--- src/rtl/fifo_param.sv ---
// Parametrised valid/ready FIFO (first-word-fall-through) for any DEPTH >= 2.
// Provides an occupancy count, almost-empty/almost-full flags, a synchronous flush and a high-water mark.
module fifo_param #(
  parameter int WIDTH     = 8,
  parameter int DEPTH     = 10,
  parameter int AE_THRESH = 2,
  parameter int AF_THRESH = 8,
  localparam int CW       = $clog2(DEPTH + 1)
) (
  input  logic             clk,
  input  logic             reset,
  input  logic [WIDTH-1:0] data_in,
  input  logic             data_in_val,
  output logic             data_in_rdy,
  output logic [WIDTH-1:0] data_out,
  output logic             data_out_val,
  input  logic             data_out_rdy,
  input  logic             flush,
  input  logic             clear_hwm,
  output logic             empty,
  output logic             almost_empty,
  output logic             full,
  output logic             almost_full,
  output logic [CW-1:0]    count,
  output logic [CW-1:0]    hwm
);

  localparam int PW = (DEPTH > 2) ? $clog2(DEPTH) : 1;
  localparam logic [PW-1:0] LAST_PTR = PW'(DEPTH - 1);
  localparam logic [CW-1:0] DEPTH_C  = CW'(DEPTH);
  localparam logic [CW-1:0] AE_C     = CW'(AE_THRESH);
  localparam logic [CW-1:0] AF_C     = CW'(AF_THRESH);

  if (DEPTH < 2) begin : g_bad_depth
    $error("fifo_param: DEPTH must be >= 2");
  end
  if (AE_THRESH >= DEPTH) begin : g_bad_ae
    $error("fifo_param: AE_THRESH must be < DEPTH");
  end
  if (AF_THRESH == 0 || AF_THRESH > DEPTH) begin : g_bad_af
    $error("fifo_param: AF_THRESH must be in 1..DEPTH");
  end

  logic [WIDTH-1:0] mem [DEPTH];

  logic [PW-1:0] wr_ptr_q, wr_ptr_d;
  logic [PW-1:0] rd_ptr_q, rd_ptr_d;
  logic [CW-1:0] count_q, count_d;
  logic [CW-1:0] hwm_q, hwm_d;
  logic          push, pop;

  // Every flag decodes only from the registered count, so no input reaches an output combinationally.
  assign empty        = (count_q == '0);
  assign full         = (count_q == DEPTH_C);
  assign almost_empty = (count_q <= AE_C);
  assign almost_full  = (count_q >= AF_C);
  assign data_in_rdy  = !full;
  assign data_out_val = !empty;
  assign data_out     = empty ? '0 : mem[rd_ptr_q];
  assign count        = count_q;
  assign hwm          = hwm_q;

  assign push = data_in_val & data_in_rdy;
  assign pop  = data_out_val & data_out_rdy;

  always_comb begin
    wr_ptr_d = wr_ptr_q;
    rd_ptr_d = rd_ptr_q;
    count_d  = count_q;
    if (flush) begin
      wr_ptr_d = '0;
      rd_ptr_d = '0;
      count_d  = '0;
    end else begin
      if (push) begin
        wr_ptr_d = (wr_ptr_q == LAST_PTR) ? '0 : wr_ptr_q + 1'b1;
      end
      if (pop) begin
        rd_ptr_d = (rd_ptr_q == LAST_PTR) ? '0 : rd_ptr_q + 1'b1;
      end
      case ({push, pop})
        2'b10:   count_d = count_q + 1'b1;
        2'b01:   count_d = count_q - 1'b1;
        default: count_d = count_q;
      endcase
    end
  end

  // Tracking the post-update count means a flush leaves the mark untouched, while clear always wins.
  always_comb begin
    hwm_d = hwm_q;
    if (clear_hwm) begin
      hwm_d = '0;
    end else if (count_d > hwm_q) begin
      hwm_d = count_d;
    end
  end

  always_ff @(posedge clk or negedge reset) begin
    if (!reset) begin
      wr_ptr_q <= '0;
      rd_ptr_q <= '0;
      count_q  <= '0;
      hwm_q    <= '0;
    end else begin
      wr_ptr_q <= wr_ptr_d;
      rd_ptr_q <= rd_ptr_d;
      count_q  <= count_d;
      hwm_q    <= hwm_d;
    end
  end

  always_ff @(posedge clk) begin
    if (push && !flush) begin
      mem[wr_ptr_q] <= data_in;
    end
  end

endmodule

--- config.mk ---
export PLATFORM = asap7
export DESIGN_NAME = fifo_param
export DESIGN_NICKNAME = d
export VERILOG_FILES = /design/src/rtl/fifo_param.sv
export SDC_FILE = /design/constraint.sdc
export NUM_CORES = 1
export LEC_CHECK = 0
export BUFFER_PORTS_ARGS = -buffer_cell BUFx4_ASAP7_75t_R
export CAP_MARGIN = 20
export CORE_MARGIN = 1
export CORE_UTILIZATION = 35
export CORNER = TC
export CTS_BUF_LIST = BUFx4_ASAP7_75t_R
export DETAILED_ROUTE_END_ITERATION = 7
export REMOVE_ABC_BUFFERS = 1
export SETUP_SLACK_MARGIN = 30.0
export SLEW_MARGIN = 20
export SYNTH_ARGS = -nofsm -noshare
export SYNTH_HDL_FRONTEND = slang
export SYNTH_SLANG_ARGS = --single-unit
--- constraint.sdc ---
# times in ps, capacitances in fF
create_clock -name clk -period 624 [get_ports clk]
set_input_delay 124.8 -clock clk [delete_from_list [all_inputs] [get_ports clk]]
set_output_delay 124.8 -clock clk [all_outputs]
set_load 0.5 [all_outputs]
======== Word-level counts from Yosys, hierarchy flattened ========
Memories as Yosys holds them, arrays and structs flattened.
Index checks and enable logic that the tools add are counted.
word-level totals
  flip-flop bits (word level) ............. 16
  memory bits (writable) .................. 80
  bits of input ports ..................... 14
  output and inout bits ................... 22
  word-level logic and storage cells ...... 40
  memories kept ........................... 1
memory list
  memory  depth  width  read ports  clocked after memory_dff  write ports  line  text
  mem     10     8      1           0                         1            44    logic [WIDTH-1:0] mem [DEPTH];
cells by class
  add/subtract/negate cells ............... 4
  order comparisons ....................... 3
  equality and inequality tests ........... 5
  multiplexer cells ....................... 13
  bitwise operators ....................... 2
  reduce and logical (&&, ||, !) cells .... 8
operator list
  cell                                                                    count
  4-bit 2-to-1 mux                                                        9
  4-bit by 1-bit adder with 4-bit output (second input constant)          3
  4-bit equality test (second input constant)                             3
  8-bit 2-to-1 mux                                                        1
  4-bit one-hot mux with 2 select lines                                   1
  2-bit nonzero test                                                      3
  4-bit greater-or-equal comparator (second input constant)               1
  4-bit greater-than comparator                                           1
  4-bit by 2-bit <= comparator with 1-bit output (second input constant)  1
  4-bit zero test                                                         1
  4-bit by 1-bit subtractor with 4-bit output (second input constant)     1
  1-bit zero test                                                         3
  1-bit AND                                                               2
  2-bit by 1-bit equality test with 1-bit output (second input constant)  1
  2-bit equality test (second input constant)                             1
  1-bit 2-to-1 mux                                                        2
  1-bit logical AND                                                       1

======== Logic depth before layout (Yosys ltp) ========
Gate-level depths: netlist (run 1).
  depth after elaboration ................. 9
  gate-level depth with buffers ........... 13
  gate-level depth less buffers ........... 10

======== Worst setup path before layout (run 1) ========
Ideal clock, no wire load.
  kind .................................... register to register
  start ................................... register count_q[0], in the netlist count[0]
  end ..................................... register hwm_q[3], in the netlist hwm[3]
  library setup time ...................... 8.4 ps
  data arrival time ....................... 428.5 ps
  required time ........................... 615.6 ps
  slack ................................... 187.0 ps
  stages on the path, launching flop included .. 13
  buffers on the path ..................... 2
  cell sequence ........................... DFFASRHQNx1 > BUFx6f > NAND2x1 > OR2x2 > BUFx2 > AO21x1 > FAx1 > INVx1 > OR3x1 > OA33x2 > AO33x2 > OA211x2 > AO21x2
between the ends
  word-level cells in the longest chain between the ends .. 8
  elaborated cells on any way between the ends .. 16
  classes of those cells .................. add/sub: 2; order compare: 1; eq/ne: 3; mux: 4; bitwise: 2; reduce/logical: 4
ends and longest elaborated chain
  what                                                                                   line  text
  start, declared                                                                        48    logic [CW-1:0] count_q, count_d;
  start signal, assigned                                                                 108   count_q <= count_d;
  4-bit equality test *                                                                  54    assign full = (count_q == DEPTH_C);
  1-bit zero test *                                                                      57    assign data_in_rdy = !full;
  named net data_in_rdy                                                                  14    output logic data_in_rdy,
  1-bit AND *                                                                            63    assign push = data_in_val & data_in_rdy;
  2-bit by 1-bit equality test with 1-bit output or 2-bit equality test (tied branches)  81    case ({push, pop})
  4-bit one-hot mux with 2 select lines *                                                81
  4-bit 2-to-1 mux *                                                                     70    if (flush) begin
  4-bit greater-than comparator or 4-bit 2-to-1 mux (tied branches)                      94    end else if (count_d > hwm_q) begin
  2-bit nonzero test (no line) or 4-bit 2-to-1 mux (tied branches)                       n/a
  end signal, assigned                                                                   109   hwm_q <= hwm_d;
  end, declared                                                                          49    logic [CW-1:0] hwm_q, hwm_d;
Mark *: on every way through the listed nets, which the timed path passes. The rest lies on a longest branch. The select of a mux whose other input is x is not followed.
A chain may end at the register's enable or synchronous reset.

======== Worst setup path after layout (run 1) ========
  start ................................... register rd_ptr_q[1]
  end ..................................... output port data_out[3]
between the ends
  word-level cells in the longest chain between the ends .. 2
ends and longest elaborated chain
  what                    line  text
  start, declared         47    logic [PW-1:0] rd_ptr_q, rd_ptr_d;
  start signal, assigned  107   rd_ptr_q <= rd_ptr_d;
  memory 10 x 8 bit       n/a
  8-bit 2-to-1 mux        59    assign data_out = empty ? '0 : mem[rd_ptr_q];
  end, declared           15    output logic [WIDTH-1:0] data_out,
Every way passes these cells.

==> reports/qor.txt, run 1 <==
Pwr Density: 7590 mW/mm2
clock tree buffer depth: 2
worst slew pin tran: 176 ps
CTS Buf Count: 9
clock skew: 5.92 ps
layout cell share with drive strength beyond 1: 0.241
drt drc: 0
Worst Path Arrival: 397 ps
vias after detailed routing: 5023
ANT cells: 0
Root Buffer: BUFx4
crit start category: flop
Initial Util: 0.356
Max Slew Vio Count: 0
xor/xnor share of the synthesized area: 0.00435
Worst-Skew Late Latency: 69 ps
DRT M2 WL: 633 um
area occupied by multi-input gates: 37.4 um2
Die W: 16.5 um
critical path required time: 499 ps
row count: 53
Area after DPL: 77.2 um2
# port buffers: 35
WL final: 1470 um
worst-path fanout max: 19
max-cap violations: 0
setup repair bufs after CTS: 0
Final Instance Area: 80.0 um2
pre-CTS setup slack: 140 ps
commonest non-fill, non-tap cells in the layout: NOR2x1, AO21x1, DFFHQNx1
Final Critical Period: 521 ps
Syn-to-layout area delta: 8.39%
M4 wire length: 113 um
Pre-antenna DRT Iters: 4
number of global-route vias before repair: 4576
Final nets: 620
I/O pin total: 36
largest family of logic cells by synthesized area: simple AND/OR/NAND/NOR gates
post-synth cell types: 44
die height: 16.5 um
RSZ-0062 raised after global routing: false
cts repair resizes: 0
# fillers: 999
synthesized netlist cell count: 593
critical path type: flop to output pin
Post-CTS Hold Fix Bufs: 0
Syn Std Cell Area: 73.8 um2
final hold vios: 0
simple-gate area share of the yosys netlist: 0.261
adder-cell area share of the yosys netlist: 0.00277
worst min path class: input pin to async pin
Via density: 7.02
M3 wire length: 701 um
commonest non-fill, non-tap cell in the layout: NOR2x1
Reg area: 29.4 um2
register area share after synthesis: 0.398
clock transition at the registers of the reported paths: 33 ps
routed len/inst: 2.05 um
Synth Warn #: 1
critical path endpoint category: output pin
Tot Pwr: 0.607 mW
status: completed
starting DRC count in detailed routing: 106
relative slew slack: 0.451
Sink Count: 96
top_reg_cell synth: DFFHQNx1
largest net degree at the start of global routing: 83
Setup violations, final: 0
compound-cell area share of the yosys netlist: 0.238
Yosys reg bits: 96
CTS tree: done
sum of negative setup slack: 0 ps
htree depth: 3
Worst VDD drop: 2070 uV
RD Place Congestion: 0.562
Tcrit/Tclk final: 0.835
static leakage power: 66.3 nW
total global-route track usage: 0.0676
global-route wire length before repair: 2320 um
maximum clock rate: 1.92 GHz
synthesized area per cell: 0.124 um2
core area: 207 um2
async set or reset register ratio after synthesis: 0.167
Overflow after GRT: 0
antenna viol nets, final: 0
hpwl dp: 934 um
Die Area: 273 um2
Final WS setup: 103 ps
==> critical path, cell delays in order, from the launching register on <==
cell         delay, ps
DFFASRHQNx1         59
BUFx3               37
INVx1               60
OA211x2             67
OR3x1               30
AND3x1              20
OA21x2              24
BUFx4               25
==> cell usage after synthesis, types with 2 or more instances <==
cell / number / share of area
BUFx6f: 4 / 0.0079
AOI221x1: 2 / 0.0055
AO21x1: 85 / 0.10
AND5x1: 3 / 0.0047
OA211x2: 46 / 0.073
OR5x1: 4 / 0.0063
DFFHQNx1: 80 / 0.32
INVx1: 61 / 0.036
AO31x2: 2 / 0.0063
AND3x1: 20 / 0.024
DFFASRHQNx1: 16 / 0.082
OR2x2: 8 / 0.0095
OA21x2: 15 / 0.021
OR3x1: 21 / 0.025
AND2x2: 9 / 0.011
NOR2x1: 89 / 0.11
BUFx2: 40 / 0.040
OA31x2: 2 / 0.0059
OAI21x1: 3 / 0.0047
NAND2x1: 47 / 0.056
OR4x1: 2 / 0.0028
NOR3x1: 2 / 0.0043
AND4x1: 5 / 0.0069
BUFx3: 7 / 0.0083
==> cell families (layout without fill, tap and decap cells) <==
| logic type | after synthesis | after routing |
|---|---|---|
| and+or+nand+nor | 212 | 212 |
| xor gates and xnor gates | 2 | 2 |
| DFF | 96 | 96 |
| AOI/OAI and AO/OA | 166 | 166 |
| other | 1 | 16 |
| buffers and inverters | 115 | 117 |
| adders and majority gates | 1 | 1 |
==> metal layers <==
layer	vias to the layer above	share of wire	GRT usage
M1	1989	-	-
M2	2764	0.43	0.163
M3	247	0.48	0.133
M4	23	0.077	0.0201
M5	0	0.012	0.0134
M6	0	0	0
M7	-	0	0
==> metrics by stage <==
step                hold slack (ps)  instances   util
floorplan                      70.4        556      -
global placement               71.8        700  0.373
detailed placement             71.5        700  0.373
CTS                            52.8        716  0.386
global route                   49.7        716  0.386
finish                         53.7        716  0.386
==> power breakdown <==
part           switching, mW  internal [mW]  total [mW]
combinational          0.112          0.135       0.248
clock                 0.0751         0.0354       0.110
sequential            0.0279          0.221       0.249
total                  0.215          0.392       0.607
==> flip-flops by register name (all words and copies together) (netlist names) <==
register  flops
count         4
hwm           4
mem          80
rd_ptr_q      4
wr_ptr_q      4
==> path summary, 6_finish.rpt <==
| kind | startpoint | to | slack [ps] | cells past startpoint |
|---|---|---|---|---|
| min reg2reg | mem[5][2] | mem[5][2] | 71 | 2 |
| max in group asynchronous | reset | rd_ptr_q[2] | 550 | 1 |
| min in group clk | mem[5][2] | mem[5][2] | 71 | 2 |
| max reg2reg | count[1] | hwm[1] | 146 | 10 |
| min | reset | hwm[2] | 54 | 1 |
| max | rd_ptr_q[1] | data_out[3] | 103 | 7 |
==> final cells by class <==
| type | instances | share of cell area |
|---|---|---|
| Inverter | 63 | 0.0350 |
| Clock buffer | 9 | 0.0115 |
| Sequential cell | 96 | 0.367 |
| Tie cell | 16 | 0.00875 |
| Tap cell | 106 | 0.0386 |
| Multi-Input combinational cell | 381 | 0.467 |
| Timing Repair Buffer | 38 | 0.0487 |
| Clock inverter | 7 | 0.0233 |
Power figures use the tool's default switching activity.
==> run 2, diff against run 1 <==
==> constraint.sdc (replaced) <==
# times in ps, capacitances in fF
create_clock -name clk -period 520 [get_ports clk]
set_input_delay 104 -clock clk [delete_from_list [all_inputs] [get_ports clk]]
set_output_delay 104 -clock clk [all_outputs]
set_load 0.5 [all_outputs]
==> run 2 against run 1 <==
Effect of this change: die area stayed put; cell count stayed put; register-to-register slack worse by 88 ps; hold slack worse by 17 ps; first-iteration DRC count is 4.7% higher; largest cell class unchanged.
==> reports/qor.txt, run 2 (synthesized netlist as in run 1, its figures left out) <==
htree depth: 3 (unchanged)
drt drc: 0 (unchanged)
Worst VDD drop: 2640 uV (+28%)
Setup violations, final: 0 (unchanged)
Placed Cells: 701 (+0.14%)
clock transition at the registers of the reported paths: 27 ps (-6 ps)
hpwl dp: 932 um (-0.22%)
critical path endpoint category: output pin
Worst Path Arrival: 400 ps (+3 ps)
commonest non-fill, non-tap cells in the layout: NOR2x1, AO21x1, DFFHQNx1
Via density: 7.15 (+1.9%)
clock tree buffer depth: 2 (unchanged)
# port buffers: 35 (unchanged)
largest net degree at the start of global routing: 83 (unchanged)
Syn-to-layout area delta: 6.87%
Die Area: 273 um2 (unchanged)
pre-CTS setup slack: 55.1 ps (-84.8 ps)
Die W: 16.5 um (unchanged)
Post-Layout Cell Count: 716 (unchanged)
final hold vios: 0 (unchanged)
WL final: 1440 um (-1.9%)
clock skew: 3.65 ps (-2.26 ps)
CP top delay family: simple AND/OR/NAND/NOR gates
commonest non-fill, non-tap cell in the layout: NOR2x1
Overflow after GRT: 0 (unchanged)
crit start category: flop
max FFs per register: 80 (unchanged)
starting DRC count in detailed routing: 111 (+4.7%)
CP max-delay cell: DFFASRHQNx1
setup repair bufs after CTS: 0 (unchanged)
# fillers: 982 (-1.7%)
ANT cells: 0 (unchanged)
hold_ws: 36.3 ps (-17.4 ps)
slowest stage delay, CP: 63 ps (-3 ps)
Initial Util: 0.356 (unchanged)
status: completed
maximum clock rate: 1.98 GHz
Area after DPL: 77.3 um2 (+0.11%)
total global-route track usage: 0.0654 (-0.00220)
critical path required time: 416 ps (-83 ps)
CTS tree: done
Sink Count: 96 (unchanged)
I/O pin total: 36 (unchanged)
RD Place Congestion: 0.579 (+3.1%)
Final nets: 621 (+0.16%)
cts repair resizes: 1 (+1)
largest register by flop count: mem
Worst-Skew Late Latency: 65 ps (-4 ps)
worst min path class: input pin to async pin
global-route wire length before repair: 2250 um (-3.1%)
worst-path fanout max: 82 (+63)
antenna viol nets, final: 0 (unchanged)
Reg area: 29.4 um2 (unchanged)
routed len/inst: 2.01 um (-1.9%)
RSZ-0062 raised after global routing: false
core area: 207 um2 (unchanged)
Post-CTS Hold Fix Bufs: 0 (unchanged)
Root Buffer: BUFx4
Final WS setup: 16.1 ps (-86.6 ps)
CTS Buf Count: 9 (unchanged)
Pre-antenna DRT Iters: 4 (unchanged)
flop-to-flop setup slack: 58 ps (-88 ps)
static leakage power: 66.2 nW (-0.11%)
row count: 53 (unchanged)
layout cell share with drive strength beyond 1: 0.246 (+0.00492)
Final Critical Period: 504 ps
area occupied by multi-input gates: 37.5 um2 (+0.31%)
Final Instance Area: 78.9 um2 (-1.4%)
WP buf/inv: 2 (-1)
Pwr Density: 9030 mW/mm2 (+19%)
number of global-route vias before repair: 4558 (-0.39%)
max-cap violations: 0 (unchanged)
Tcrit/Tclk final: 0.969
vias after detailed routing: 5120 (+1.9%)
critical path type: flop to output pin
die height: 16.5 um (unchanged)
worst slew pin tran: 240 ps (+64.3 ps)
Max Slew Vio Count: 0 (unchanged)
relative slew slack: 0.250 (-0.201)
CP cell instances: BUFx6f > NAND2x1 > OA211x2 > OR3x1 > AND3x1 > OA21x2 > BUFx4
## run 2: path summary, 6_finish.rpt
kind | from | end | cells after the start
worst min register to register | mem[9][0] | mem[9][0] | 2
min in group clk | mem[9][0] | mem[9][0] | 2
max in group asynchronous | reset | count[3] | 1
worst min-delay path | reset | hwm[2] | 1
worst max-delay path | rd_ptr_q[0] | data_out[3] | 7
worst max register to register | count[0] | hwm[3] | 10
## run 2: metal layers
layer / vias up / wire [um] / GRT usage
M1: 1990 / - / -
M3: 252 / 687 / 0.129
M5: 0 / 19 / 0.0143
M7: - / 0 / 0
M2: 2849 / 627 / 0.158
M4: 29 / 104 / 0.0179
M6: 0 / 0 / 0
## run 2: area by class of cell
type                    count  area share
repair buffers             39      0.0505
tie cells                  16     0.00887
flip-flops and latches     96       0.373
inverters                  63      0.0357
well taps                 106      0.0392
multi-input cells         381       0.475
clock buffers              10      0.0129
clock inverters             5     0.00536
## run 2: through the flow
step	total power, mW	utilization	setup TNS, ps
after detailed placement	0.605	0.373	0
final	0.712	0.381	0
after floorplan	0.535	-	-238
after global placement	0.603	0.373	0
after CTS	0.713	0.380	0
after global routing	0.740	0.381	0
## run 2: where the power goes
group / switching, mW / internal, mW
clock: 0.0744 / 0.0393
sequential: 0.0314 / 0.266
combinational: 0.138 / 0.164
total: 0.244 / 0.469
==> run 3, diff against run 2 <==
--- a/config.mk
+++ b/config.mk
@@ -10,7 +10,7 @@
 export CORE_MARGIN = 1
 export CORE_UTILIZATION = 35
 export CORNER = TC
-export CTS_BUF_LIST = BUFx4_ASAP7_75t_R
+export CTS_BUF_LIST = BUFx2_ASAP7_75t_R BUFx4_ASAP7_75t_R BUFx8_ASAP7_75t_R
 export DETAILED_ROUTE_END_ITERATION = 7
 export REMOVE_ABC_BUFFERS = 1
 export SETUP_SLACK_MARGIN = 30.0
==> constraint.sdc (replaced) <==
# times in ps, capacitances in fF
create_clock -name clk -period 450 [get_ports clk]
set_input_delay 90 -clock clk [delete_from_list [all_inputs] [get_ports clk]]
set_output_delay 90 -clock clk [all_outputs]
set_load 0.5 [all_outputs]
==> run 3 against run 2 <==
Effect of this change: via count rose by 2.4%; total power up 24%; hold slack worse by 14 ps; design area grew 4.4%; setup slack improved by 8.4 ps; die area unchanged; critical path type unchanged; largest power group unchanged; highest routed layer unchanged.
==> reports/qor.txt, run 3 (synthesized netlist as in run 1, its figures left out) <==
htree depth: 3 (unchanged)
Worst VDD drop: 2400 uV (-9.2%)
routed len/inst: 2.10 um (+4.3%)
largest register by flop count: mem
critical path endpoint category: output pin
global-route wire length before repair: 2420 um (+7.4%)
Syn-to-layout area delta: 11.5%
layout cell share with drive strength beyond 1: 0.279 (+0.0331)
worst min path class: input pin to async pin
worst slew pin tran: 173 ps (-66.7 ps)
CTS Buf Count: 9 (unchanged)
starting DRC count in detailed routing: 137 (+23%)
final hold vios: 0 (unchanged)
Overflow after GRT: 0 (unchanged)
number of global-route vias before repair: 4775 (+4.8%)
WP buf/inv: 3 (+1)
Final WS setup: 24.5 ps (+8.36 ps)
critical path type: flop to output pin
CP max-delay cell: DFFASRHQNx1
antenna viol nets, final: 0 (unchanged)
max-cap violations: 0 (unchanged)
WL final: 1560 um (+8.4%)
pre-CTS setup slack: 25.8 ps (-29.3 ps)
crit path from: rd_ptr_q[0]
slowest stage delay, CP: 64 ps (about the same)
RD Place Congestion: 0.579 (about the same)
Max Slew Vio Count: 0 (unchanged)
Pwr Density: 10800 mW/mm2 (+19%)
Die W: 16.5 um (unchanged)
Crit Reg-Reg Startpoint: count[1]
Pre-antenna DRT Iters: 4 (unchanged)
maximum clock rate: 2.35 GHz
CTS tree: done
RSZ-0062 raised after global routing: true
commonest non-fill, non-tap cell in the layout: NOR2x1
largest net degree at the start of global routing: 42 (-49%)
relative slew slack: 0.458 (+0.208)
die height: 16.5 um (unchanged)
core area: 207 um2 (unchanged)
Sink Count: 96 (unchanged)
clock transition at the registers of the reported paths: 31 ps (+4 ps)
Worst-Skew Late Latency: 68 ps (+3 ps)
Die Area: 273 um2 (unchanged)
Final Instance Area: 82.3 um2 (+4.4%)
Post-CTS Hold Fix Bufs: 0 (unchanged)
ANT cells: 0 (unchanged)
worst-path fanout max: 5 (-94%)
static leakage power: 72.7 nW (+9.8%)
CP top delay family: buffers and inverters
# port buffers: 35 (unchanged)
crit start category: flop
vias after detailed routing: 5241 (+2.4%)
commonest non-fill, non-tap cells in the layout: NOR2x1, AO21x1, DFFHQNx1
status: completed
M3 wire length: 746 um (+8.6%)
clock tree buffer depth: 2 (unchanged)
Worst Path Arrival: 336 ps (-64 ps)
hold_ws: 22.5 ps (-13.8 ps)
hpwl dp: 943 um (+1.2%)
# fillers: 1024 (+4.3%)
critical path required time: 360 ps (-56 ps)
CP cell instances: BUFx3 > BUFx8 > NAND2x2 > OA211x2 > OR3x1 > AND3x1 > OA21x2 > BUFx4
Final nets: 648 (+4.3%)
Final Critical Period: 426 ps
Initial Util: 0.356 (unchanged)
Area after DPL: 78.6 um2 (+1.7%)
DRT M2 WL: 651 um (+3.8%)
sum of negative setup slack: 0 ps (unchanged)
I/O pin total: 36 (unchanged)
Setup violations, final: 0 (unchanged)
clock skew: 6.13 ps (+2.48 ps)
Root Buffer: BUFx4
Tcrit/Tclk final: 0.946
row count: 53 (unchanged)
M4 wire length: 137 um (+32%)
Via density: 7.04 (-1.5%)
max FFs per register: 80 (unchanged)
total global-route track usage: 0.0712 (+0.00584)
drt drc: 0 (unchanged)
## run 3: cell types whose count changed in the layout (fill, tap and decap cells not counted), sizes merged
cell,previous run,this run
BUF,49,78
INV,68,66
CKINVDC,0,1
## run 3: timing repair
| item | CTS | global route |
|---|---|---|
| setup endpoints to repair | 8 | 11 |
| setup buffers | 2 | 7 |
| cloned | 2 | 2 |
| pin swaps | 0 | 5 |
| gates resized for setup | 7 | 3 |
## run 3: final cells by class
type                            count  area (um2)  area share
Clock buffer                       12        1.24      0.0151
Tap cell                          106        3.09      0.0375
Multi-Input combinational cell    381        37.5       0.455
Sequential cell                    96        29.4       0.357
Timing Repair Buffer               66        7.07      0.0859
Clock inverter                      4       0.554     0.00673
Inverter                           63        2.81      0.0342
Tie cell                           16       0.700     0.00850
## run 3: path summary, 6_finish.rpt
path,to,slack [ps],cells past startpoint
worst max-delay path,data_out[7],24,8
worst min-delay path,hwm[2],23,1
min in group clk,mem[8][0],56,2
worst max register to register,hwm[3],39,10
worst min register to register,mem[9][4],71,2
max in group asynchronous,rd_ptr_q[1],407,1
## run 3: report_power, final
part | leakage [nW] | total [mW] | switching (mW) | internal [mW]
registers | 20.0 | 0.341 | 0.0342 | 0.307
logic | 50.9 | 0.403 | 0.175 | 0.228
clock network | 1.85 | 0.141 | 0.0880 | 0.0525
total | 72.7 | 0.885 | 0.298 | 0.587
## run 3: worst register-to-register path, stage delays in order (launching register included)
cell and delay [ps]:
DFFASRHQNx1 78, AND4x1 41, OR2x2 24, AO21x1 21, FAx1 51, INVx1 18
OR3x1 29, OA33x2 36, AO33x2 47, OAI21x1 26, AO21x2 25
## run 3: through the flow
stage	cells	util	power, mW
5_1_grt	744	0.398	0.917
6_report	744	0.398	0.885
3_3_place_gp	715	0.380	0.707
3_5_place_dp	715	0.380	0.710
2_1_floorplan	556	-	0.619
4_1_cts	735	0.392	0.867
## run 3: layer usage
layer | up-vias | part of all wire | GRT usage
M7 | - | 0 | 0
M6 | 0 | 0 | 0
M5 | 0 | 0.016 | 0.0179
M4 | 26 | 0.088 | 0.0164
M3 | 273 | 0.48 | 0.140
M2 | 2897 | 0.42 | 0.173
M1 | 2045 | - | -
